[src/rtl/cache_pkg.sv]
`default_nettype none
// ============================================================================
// Module  : cache_pkg
// Purpose : Shared read-type codes, arbiter FSM state encoding and requester
//           (owner) encoding for the cache read arbiter.
// Ports   : none (package)
// Revision: 1.0 - initial release
// ============================================================================
package cache_pkg;

  localparam logic [2:0] RD_TYPE_WORD = 3'b010;
  localparam logic [2:0] RD_TYPE_LINE = 3'b100;

  typedef enum logic [1:0] {
    ST_IDLE = 2'd0,
    ST_REQ  = 2'd1,
    ST_RESP = 2'd2
  } state_t;

  typedef enum logic {
    OWN_IC = 1'b0,
    OWN_DC = 1'b1
  } owner_t;

endpackage : cache_pkg
`default_nettype wire

[src/rtl/cache_rd_arbiter.sv]
`default_nettype none
// ============================================================================
// Module  : cache_rd_arbiter
// Purpose : Arbitrates ICache line refills and DCache reads onto a single
//           memory read port, one outstanding transaction at a time, with
//           round-robin on contention and return-beat routing to the owner.
// Ports   : clk, resetn           - clock, async active-low reset
//           ic_rd_req/addr/rdy    - ICache request (always a line refill)
//           ic_ret_valid          - return beat for ICache
//           dc_rd_req/type/addr/rdy - DCache request (word or line)
//           dc_ret_valid          - return beat for DCache
//           ret_last, ret_data    - shared return last flag / data
//           mem_rd_req/type/addr/rdy - memory-side request handshake
//           mem_ret_valid/last/data - memory-side return beats
//           proto_err             - sticky protocol-error flag
// Revision: 1.0 - initial release
// ============================================================================
module cache_rd_arbiter
  import cache_pkg::*;
#(
  parameter int BYTES_PER_LINE = 64
) (
  input  logic        clk,
  input  logic        resetn,
  input  logic        ic_rd_req,
  input  logic [31:0] ic_rd_addr,
  output logic        ic_rd_rdy,
  output logic        ic_ret_valid,
  input  logic        dc_rd_req,
  input  logic [2:0]  dc_rd_type,
  input  logic [31:0] dc_rd_addr,
  output logic        dc_rd_rdy,
  output logic        dc_ret_valid,
  output logic        ret_last,
  output logic [31:0] ret_data,
  output logic        mem_rd_req,
  output logic [2:0]  mem_rd_type,
  output logic [31:0] mem_rd_addr,
  input  logic        mem_rd_rdy,
  input  logic        mem_ret_valid,
  input  logic        mem_ret_last,
  input  logic [31:0] mem_ret_data,
  output logic        proto_err
);

  localparam int LINE_BEATS = BYTES_PER_LINE / 4;
  localparam int CNT_W      = $clog2(LINE_BEATS) + 1;

  state_t           state_q, state_d;
  owner_t           owner_q;
  owner_t           last_grant_q;
  logic [CNT_W-1:0] beat_cnt_q;
  logic [CNT_W-1:0] last_idx;
  logic             grant_ic;
  logic             grant_dc;
  logic             in_resp;

  assign in_resp = (state_q == ST_RESP);

  // Grant decision. Depends only on request inputs and local state, so there
  // is no path from mem_rd_rdy into the rdy outputs. Gated by resetn so the
  // rdy outputs are quiet while reset is held.
  always_comb begin
    grant_ic = 1'b0;
    grant_dc = 1'b0;
    if (resetn && state_q == ST_IDLE) begin
      if (ic_rd_req && dc_rd_req) begin
        // Whoever was not granted last wins the tie.
        if (last_grant_q == OWN_IC) grant_dc = 1'b1;
        else                        grant_ic = 1'b1;
      end else if (ic_rd_req) begin
        grant_ic = 1'b1;
      end else if (dc_rd_req) begin
        grant_dc = 1'b1;
      end
    end
  end

  assign ic_rd_rdy = grant_ic;
  assign dc_rd_rdy = grant_dc;

  // Return path: zero-latency pass-through, steered by the latched owner.
  assign ic_ret_valid = resetn && in_resp && mem_ret_valid && (owner_q == OWN_IC);
  assign dc_ret_valid = resetn && in_resp && mem_ret_valid && (owner_q == OWN_DC);
  assign ret_last     = in_resp && mem_ret_last;
  assign ret_data     = in_resp ? mem_ret_data : 32'h0;

  // Index of the beat that should carry the last flag for the current type.
  assign last_idx = (mem_rd_type == RD_TYPE_LINE) ? CNT_W'(LINE_BEATS - 1) : '0;

  always_comb begin
    state_d = state_q;
    case (state_q)
      ST_IDLE: if (grant_ic || grant_dc)          state_d = ST_REQ;
      ST_REQ:  if (mem_rd_req && mem_rd_rdy)      state_d = ST_RESP;
      ST_RESP: if (mem_ret_valid && mem_ret_last) state_d = ST_IDLE;
      default:                                    state_d = ST_IDLE;
    endcase
  end

  always_ff @(posedge clk or negedge resetn) begin
    if (!resetn) begin
      state_q      <= ST_IDLE;
      owner_q      <= OWN_IC;
      last_grant_q <= OWN_IC;
      beat_cnt_q   <= '0;
      proto_err    <= 1'b0;
      mem_rd_req   <= 1'b0;
      mem_rd_addr  <= 32'h0;
      mem_rd_type  <= 3'b000;
    end else begin
      state_q <= state_d;

      if (grant_ic || grant_dc) begin
        owner_q      <= grant_dc ? OWN_DC : OWN_IC;
        last_grant_q <= grant_dc ? OWN_DC : OWN_IC;
        mem_rd_req   <= 1'b1;
        mem_rd_addr  <= grant_dc ? dc_rd_addr : ic_rd_addr;
        mem_rd_type  <= grant_dc ? dc_rd_type : RD_TYPE_LINE;
        beat_cnt_q   <= '0;
      end else if (state_q == ST_REQ && mem_rd_rdy) begin
        mem_rd_req <= 1'b0;
      end

      if (in_resp && mem_ret_valid) begin
        if (mem_ret_last) begin
          beat_cnt_q <= '0;
          if (beat_cnt_q != last_idx) proto_err <= 1'b1;
        end else begin
          beat_cnt_q <= beat_cnt_q + CNT_W'(1);
        end
      end

      // Any return beat outside RESP is a memory-side protocol violation.
      if (!in_resp && mem_ret_valid) proto_err <= 1'b1;
    end
  end

endmodule : cache_rd_arbiter
`default_nettype wire

[config.mk]
export PLATFORM = ihp-sg13g2
export DESIGN_NAME = cache_rd_arbiter
export DESIGN_NICKNAME = d
export VERILOG_FILES = /design/src/rtl/cache_pkg.sv /design/src/rtl/cache_rd_arbiter.sv
export SDC_FILE = /design/constraint.sdc
export NUM_CORES = 1
export LEC_CHECK = 0
export BUFFER_PORTS_ARGS = -buffer_cell sg13g2_buf_1
export CAP_MARGIN = 20
export CORE_ASPECT_RATIO = 0.7
export CORE_UTILIZATION = 45
export DETAILED_ROUTE_END_ITERATION = 10
export GPL_ROUTABILITY_DRIVEN = 0
export GPL_TIMING_DRIVEN = 0
export PLACE_DENSITY_LB_ADDON = 0.1
export SETUP_SLACK_MARGIN = 0.5
export SYNTH_ARGS = -nofsm -noshare
export SYNTH_HDL_FRONTEND = slang
export SYNTH_SLANG_ARGS = --single-unit
[constraint.sdc]
create_clock -name clk -period 1.27 [get_ports clk]
set_input_delay 0.1905 -clock clk [delete_from_list [all_inputs] [get_ports clk]]
set_output_delay 0.1905 -clock clk [all_outputs]
set_load 0.01 [all_outputs]
After elaboration in Yosys (flattened, before gate mapping)

Index checks and enable logic that the tools add are counted.

Register bits: 45
Bits in latches: 0
Memory bits (writable): 0
Memory bits (read-only): 0
Input port bits: 106
Memories kept: 0

$add $sub $neg: 1
$mul: 0
Div/mod/pow operators: 0
Magnitude comparators: 0
Eq/ne operators: 7
Shift operators: 0
Muxes and demuxes: 27
Bitwise operators: 1
Reduce and logical (&&, ||, !) cells: 22

Operators by type and width:

| operator                                                              | number |
|---|---|
| 32-bit two-way mux                                                    | 2 |
| 1-bit two-way mux                                                     | 16 |
| 5-bit two-way mux                                                     | 3 |
| 1-bit logical AND                                                     | 12 |
| 2-bit nonzero test                                                    | 5 |
| 2-bit two-way mux                                                     | 3 |
| 2-bit one-hot mux with 3 select lines                                 | 1 |
| 3-bit AND reduction                                                   | 2 |
| 5-bit by 1-bit adder with 5-bit output, second input constant         | 1 |
| 5-bit by 4-bit != test with 1-bit output                              | 1 |
| 4-bit two-way mux                                                     | 1 |
| 2-bit by 1-bit != test with 1-bit output, second input constant       | 2 |
| 3-bit equality test, second input constant                            | 1 |
| 3-bit two-way mux                                                     | 1 |
| 2-bit by 1-bit equality test with 1-bit output, second input constant | 1 |
| 2-bit equality test, second input constant                            | 1 |
| 2-bit zero test                                                       | 1 |
| 2-bit != test, second input constant                                  | 1 |
| 1-bit zero test                                                       | 1 |
| 1-bit logical OR                                                      | 1 |
| 1-bit inverter                                                        | 1 |

Longest topological paths before layout

Gate-level depths: netlist of the first run.

Depth after elaboration: 7
Mapped depth: 6

Least setup slack after synthesis of the first run

Ideal clock, no wire load.

Path kind: register -> register
Start: register state_q[1]
End: register mem_rd_addr[0]
Setup time: 0.122 ns
Arrival: 0.827 ns
Data required time: 1.148 ns
Path slack: 0.322 ns
Cell stages (with the launch flop): 7
Path buffers: 2
Path through: dfrbpq_1 > nor2_2 > nand4_1 > buf_4 > buf_8 > mux2_1 > mux2_1

Word-level cells in the longest chain between the ends: 4
Elaborated cells on any way between the ends: 6

RTL lines:

| item                                                          | RTL line                                         | text |
|---|---|---|
| from (decl)                                                   | cache_rd_arbiter.sv:49                           | `state_t state_q, state_d;` |
| from (signal assigned)                                        | cache_rd_arbiter.sv:112                          | `state_q <= state_d;` |
| 2-bit zero test (*)                                           | cache_rd_arbiter.sv:66                           | `if (resetn && state_q == ST_IDLE) begin` |
| 1-bit logical AND (*)                                         | cache_rd_arbiter.sv:66                           |  |
| 1-bit two-way mux                                             | cache_rd_arbiter.sv:66                           |  |
| 32-bit two-way mux / 1-bit logical OR (equally long branches) | cache_rd_arbiter.sv:118, cache_rd_arbiter.sv:114 |  |
| to (signal assigned)                                          | cache_rd_arbiter.sv:118                          | `mem_rd_addr <= grant_dc ? dc_rd_addr : ic_rd_addr;` |
| to (decl)                                                     | cache_rd_arbiter.sv:38                           | `output logic [31:0] mem_rd_addr,` |

Mark *: on every way between the ends. The rest lies on a longest branch, timed or not.
A chain may end at the register's enable or synchronous reset.

Final worst setup path of the first run

Start: register state_q[1]
End: register mem_rd_addr[24]

Same word-level chain as after synthesis.

==> results of run 1 <==
-- worst register-to-register path, stage by stage (launching register included) --
cell      delay [ns]
dfrbpq_2        0.21
buf_2           0.09
nor3_2          0.13
buf_1           0.10
and2_1          0.11
buf_8           0.09
buf_16          0.07
buf_16          0.07
buf_16          0.07
mux2_1          0.15
-- placed cells by master (no fill, tap or decap), drive strengths merged, types with 3 or more instances in the layout --
master / n
o21ai: 7
nor2: 5
nand3b: 5
mux2: 64
inv: 10
buf: 264
a21oi: 9
nand2: 13
nor3: 4
and2: 36
a22oi: 3
dfrbpq: 45
-- Yosys cell counts --
library cell / n
and2_1: 36
nand4_1: 1
a21o_1: 1
nand3_1: 2
dfrbpq_1: 45
o21ai_1: 7
or4_1: 1
nand2b_1: 2
nand3b_1: 5
nor3_1: 3
nand2_1: 13
or2_1: 1
a22oi_1: 3
inv_1: 7
nor3_2: 1
and3_1: 1
buf_1: 6
nor2_1: 4
nor4_1: 2
buf_8: 6
a21oi_1: 9
mux2_1: 64
nor2_2: 1
buf_4: 2
nor2b_1: 2
-- logic make-up (layout without fill, tap and decap cells) --
family          Yosys count  count (layout)
simple gates             75              75
buf+inv                  21             274
flops                    45              45
mux                      64              64
compound gates           20              20
-- power breakdown --
part	switching, W	total (W)	internal (W)
Clock	0.000334	0.000637	0.000303
Combinational	0.00116	0.00322	0.00206
Sequential	0.000241	0.00304	0.00279
-- flip-flops by register name (all words and copies together) (netlist names) --
register and count:
mem_rd_type 3, beat_cnt_q 5, mem_rd_req 1, proto_err 1
last_grant_q 1, state_q 2, mem_rd_addr 32
-- area by class of cell --
cell class              instances  area (sq um)
inverters                       7          63.5
clock buffers                  13           160
multi-input cells             159          2120
clock inverters                 3          16.3
plain buffers                  14           464
fillers                       336          1710
flip-flops and latches         45          2220
repair buffers                237          2690
-- worst paths after layout --
| check | startpoint | to | cells past startpoint |
|---|---|---|---|
| setup / recovery | state_q[1]$_DFFE_PN0P_ | mem_rd_addr[24]$_DFFE_PN0P_ | 9 |
| hold / removal | dc_rd_type[0] | mem_rd_type[0]$_DFFE_PN0P_ | 3 |
| setup reg to reg | state_q[1]$_DFFE_PN0P_ | mem_rd_addr[24]$_DFFE_PN0P_ | 9 |
| hold reg to reg | mem_rd_type[0]$_DFFE_PN0P_ | mem_rd_type[0]$_DFFE_PN0P_ | 2 |
| max in group asynchronous | resetn | mem_rd_addr[23]$_DFFE_PN0P_ | 4 |
| min in group asynchronous | resetn | last_grant_q$_DFFE_PN0P_ | 2 |
-- through the flow --
stage	power (W)	instances	TNS (ns)
after floorplan	0.00435	225	0
after global placement	0.00507	403	-53.07
after detailed placement	0.00516	422	-23.02
after CTS	0.00652	468	0
after global routing	0.00723	478	-0.0329
final	0.00690	478	0
-- layer usage --
| layer | wire (um) | vias to the layer above | global-route usage [%] |
|---|---|---|---|
| Metal3 | 6790 | 21 | 17.2 |
| Metal2 | 6890 | 1146 | 22.0 |
| Metal1 | - | 1314 | - |
| Metal5 | 0 | - | 0 |
| Metal4 | 93 | 0 | 0 |
-- what timing repair did --
item / in CTS / in global routing
gates resized for setup: 112 / 44
endpoints found under the setup margin: 89 / 95
setup buffers: 30 / 10
pin swaps: 6 / 5
==> impl_metrics.env, run 1 <==
export IMPL_stdcell_area_sq_um=7740
export IMPL_drv_fanout=0
export IMPL_whs_ns=0.137
export IMPL_grt_max_degree=9
export IMPL_slew_headroom_pct=91.4
export IMPL_hold_class="primary input to register"
export IMPL_layout_setup_ws_ns=0.0651
export IMPL_slowest_stage="dfrbpq_2"
export IMPL_status="complete, no violations"
export IMPL_clock_sinks=45
export IMPL_synth_xor_area_share_pct=0
export IMPL_synthToLayoutAreaGrowth_pct=71.9
export IMPL_path_max_fanout=8
export IMPL_antenna_found_initial=0
export IMPL_avgViaCountPerCell=5.19
export IMPL_power_density_nw_per_um2=891
export IMPL_drc=0
export IMPL_yosys_area_top_type_share_pct=49.0
export IMPL_place_hpwl_um=10200
export IMPL_critPathTopFamily="buffers and inverters"
export IMPL_synth_nets=331
export IMPL_grt_setup_unrepaired="yes"
export IMPL_vias=2481
export IMPL_fin_skew_ns=0.00561
export IMPL_slew_violations=0
export IMPL_post_place_ws_ns=-0.784
export IMPL_critPathRequiredTime_ns=1.38
export IMPL_grt_pass1_wl_um=19700
export IMPL_n_antenna_cell=0
export IMPL_synth_seq_cells=45
export IMPL_grtUsageTotal_pct=9.69
export IMPL_io_buffers=178
export IMPL_die_area_sq_um=18300
export IMPL_die_w_um=155
export IMPL_start_util_pct=47.6
export IMPL_ctsHoldBuffers=0
export IMPL_cp_start_kind="register"
export IMPL_synth_comb_area_leader="multiplexers"
export IMPL_wl_um=13800
export IMPL_synth_compound_area_share_pct=4.23
export IMPL_critical_path_max_stage_delay_ns=0.21
export IMPL_grt_pass1_vias=2715
export IMPL_final_layout_size_suffix_gt1_share_pct=28.9
export IMPL_clock_path_buffers=2
export IMPL_period_needed_ns=1.20
export IMPL_crit_arrival_ns=1.32
export IMPL_synth_seq_area_share_pct=49.0
export IMPL_timing_fmax_mhz=830
export IMPL_hold_viol_final=0
export IMPL_rows=21
export IMPL_wire_per_inst_um=28.8
export IMPL_cp_num_buf_inv=6
export IMPL_yosysWarnings=1
export IMPL_drt_iter0_markers=48
export IMPL_end_kind="register"
export IMPL_cts_max_level=3
export IMPL_io_pins=180
export IMPL_numCtsBuffers=9
export IMPL_crit_top_cell="buf_16"
export IMPL_placed_area_sq_um=6130
export IMPL_synth_area_top_cells="dfrbpq_1 (49%), mux2_1 (26%), and2_1 (7.3%), buf_8 (3.1%), nand2_1 (2.1%)"
export IMPL_dr_pass1_iters=4
export IMPL_r2r_setup_slack_ns=0.07
export IMPL_finalCritPeriodShare_pct=94.9
export IMPL_grt_overflow=0
export IMPL_synth_area_mux_share_pct=25.8
export IMPL_syn_instance_count=225
export IMPL_power_leakage_nw=198
export IMPL_synth_avg_cell_area_sq_um=20.0
export IMPL_worstMarginPinSlew_ns=0.217
export IMPL_core_sq_um=9450
export IMPL_netlist_area_sq_um=4500
export IMPL_finalNetCount=579
export IMPL_fin_util_pct=81.9
export IMPL_die_h_um=119
export IMPL_path_cells="buf_2 -> nor3_2 -> buf_1 -> and2_1 -> buf_8 -> buf_16 -> buf_16 -> buf_16 -> mux2_1"
export IMPL_setup_viol_count_final=0
export IMPL_clk_latency_ns=0.23
export IMPL_crit_type="register to register"
export IMPL_cts_root_buf="buf_4"
export IMPL_synthSimpleGateAreaFrac_pct=15.4
export IMPL_path_clk_slew_ns=0.05
export IMPL_synth_area_leader_cell="dfrbpq_1"
export IMPL_tritoncts="built"
export IMPL_synth_cell_types=25
export IMPL_ir_worst_vdd_v=0.0149
export IMPL_nWellTaps=0
export IMPL_drv_cap=0
export IMPL_detail_route_antenna_nets=0
(Power assumes the default switching activity.)
==> inputs of run 2 (changes only) <==
--- a/config.mk
+++ b/config.mk
@@ -11,9 +11,9 @@
 export CORE_UTILIZATION = 45
 export DETAILED_ROUTE_END_ITERATION = 10
 export GPL_ROUTABILITY_DRIVEN = 0
-export GPL_TIMING_DRIVEN = 0
 export PLACE_DENSITY_LB_ADDON = 0.1
 export SETUP_SLACK_MARGIN = 0.5
+export SLEW_MARGIN = 20
 export SYNTH_ARGS = -nofsm -noshare
 export SYNTH_HDL_FRONTEND = slang
 export SYNTH_SLANG_ARGS = --single-unit
==> run 2 against run 1 <==
Final cell count fell by 0.84%; power fell by 7.6%; wire length fell by 7.0%; global-route usage fell by 0.75 points; count of clock-buffer cells in the layout fell by 1; hold slack improved by 0.0038 ns; first-iteration DRC count rose by 100%; cell area fell by 8.0%; die area did not move; clock power fell by 5.7%.
==> impl_metrics.env, run 2 (same netlist as run 1, synthesis figures left out) <==
export IMPL_cp_start_kind="register"
export IMPL_status="complete, no violations"
export IMPL_cts_max_level=3
export IMPL_dp_cells=420
export IMPL_hold_viol_final=0
export IMPL_numCtsBuffers=9
export IMPL_nWellTaps=0
export IMPL_grt_max_degree=9
export IMPL_dr_pass1_iters=4
export IMPL_avgViaCountPerCell=5.09
export IMPL_vias=2415
export IMPL_final_common_cell="buf_1"
export IMPL_start_util_pct=47.6
export IMPL_r2r_worst_path_cells=11
export IMPL_whs_path_depth=3
export IMPL_io_pins=180
export IMPL_wire_per_inst_um=27.0
export IMPL_detail_route_antenna_nets=0
export IMPL_worstMarginPinSlew_ns=0.175
export IMPL_ir_worst_vdd_v=0.00957
export IMPL_clk_latency_ns=0.23
export IMPL_crit_type="register to output port"
export IMPL_finalNetCount=576
export IMPL_wl_um=12800
export IMPL_drv_fanout=0
export IMPL_synthToLayoutAreaGrowth_pct=58.1
export IMPL_die_area_sq_um=18300
export IMPL_top_register="mem_rd_addr"
export IMPL_core_sq_um=9450
export IMPL_grt_pass1_vias=2634
export IMPL_power_leakage_nw=214
export IMPL_cts_root_buf="buf_4"
export IMPL_nFillCells=401
export IMPL_hold_class="primary input to register"
export IMPL_clock_sinks=45
export IMPL_drv_cap=0
export IMPL_drc=0
export IMPL_finalPower_w=0.00638
export IMPL_slew_headroom_pct=93.0
export IMPL_period_needed_ns=1.15
export IMPL_grtUsageTotal_pct=8.94
export IMPL_final_layout_size_suffix_gt1_share_pct=26.8
export IMPL_setup_viol_count_final=0
export IMPL_end_kind="output port"
export IMPL_fin_setup_tns_ns=0
export IMPL_critPathRequiredTime_ns=1.08
export IMPL_io_buffers=179
export IMPL_stdcell_area_sq_um=7110
export IMPL_finalCritPeriodShare_pct=90.3
export IMPL_die_h_um=119
export IMPL_grt_pass1_wl_um=18100
export IMPL_n_antenna_cell=0
export IMPL_placed_area_sq_um=5960
export IMPL_clock_path_buffers=2
export IMPL_antenna_found_initial=0
export IMPL_grt_overflow=0
export IMPL_path_max_fanout=5
export IMPL_drt_iter0_markers=97
export IMPL_final_instance_count_excl_fill=474
export IMPL_crit_arrival_ns=0.96
export IMPL_largestRegisters="mem_rd_addr (32), beat_cnt_q (5), mem_rd_type (3)"
export IMPL_fin_skew_ns=0.00464
export IMPL_place_hpwl_um=10200
export IMPL_timing_fmax_mhz=872
export IMPL_power_density_nw_per_um2=896
export IMPL_path_clk_slew_ns=0.04
export IMPL_grt_setup_unrepaired="yes"
export IMPL_most_common_layout_cells="buf_1 (165), mux2_1 (64), buf_2 (54), dfrbpq_1 (37), and2_1 (35)"
export IMPL_slew_violations=0
export IMPL_die_w_um=155
export IMPL_largest_register_ff_count=32
export IMPL_rows=21
export IMPL_tritoncts="built"
-- run 2: cell count changes in the layout (fill, tap and decap cells not counted), sizes merged --
cell and change:
buf -4
-- run 2: worst max-delay path, stage by stage, from the launching register on --
cell,delay (ns)
dfrbpq_2,0.22
buf_1,0.08
nand3b_1,0.18
nor3_2,0.13
buf_2,0.12
-- run 2: final timing paths --
kind | from | to | slack, ns
min | dc_rd_type[0] | mem_rd_type[0]$_DFFE_PN0P_ | 0.14
min reg2reg | mem_rd_type[0]$_DFFE_PN0P_ | mem_rd_type[0]$_DFFE_PN0P_ | 0.31
max reg2reg | state_q[0]$_DFFE_PN0P_ | state_q[0]$_DFFE_PN0P_ | 0.13
max in group asynchronous | resetn | mem_rd_addr[11]$_DFFE_PN0P_ | 0.54
min in group asynchronous | resetn | mem_rd_addr[4]$_DFFE_PN0P_ | 0.39
max | state_q[0]$_DFFE_PN0P_ | ic_ret_valid | 0.12
-- run 2: power breakdown --
group / switching, W / internal [W]
clock network: 0.000307 / 0.000294
logic: 0.00107 / 0.00166
registers: 0.000252 / 0.00279
total: 0.00163 / 0.00474
-- run 2: cell type report --
type | count | area [sq um] | share of cell area (%)
clock inverters | 3 | 16.3 | 0.230
flip-flops and latches | 45 | 2220 | 31.2
repair buffers | 248 | 2520 | 35.5
inverters | 7 | 63.5 | 0.893
clock buffers | 12 | 152 | 2.14
multi-input cells | 159 | 2140 | 30.1
-- run 2: metrics by stage --
stage / util, % / hold slack, ns / setup slack, ns
finish: 75.3 / 0.141 / 0.124
global route: 75.3 / 0.138 / 0.0358
CTS: 72.4 / 0.138 / 0.149
detailed placement: 63.1 / 0.308 / -0.0153
global placement: 63.1 / 0.307 / 0.0249
floorplan: - / 0.288 / 0.363
-- run 2: repair_timing --
action,CTS,global route
setup endpoints to repair,115,120
setup buffers,29,10
endpoints found under the hold margin,0,0
hold buffers,0,0
gates resized for setup,99,30
pin swaps,8,9
-- run 2: per-layer routing --
metal	vias up	wire length [um]	GRT usage, %
Metal1	1309	-	-
Metal2	1092	6200	19.5
Metal3	14	6590	16.5
Metal4	0	31	0
Metal5	-	0	0
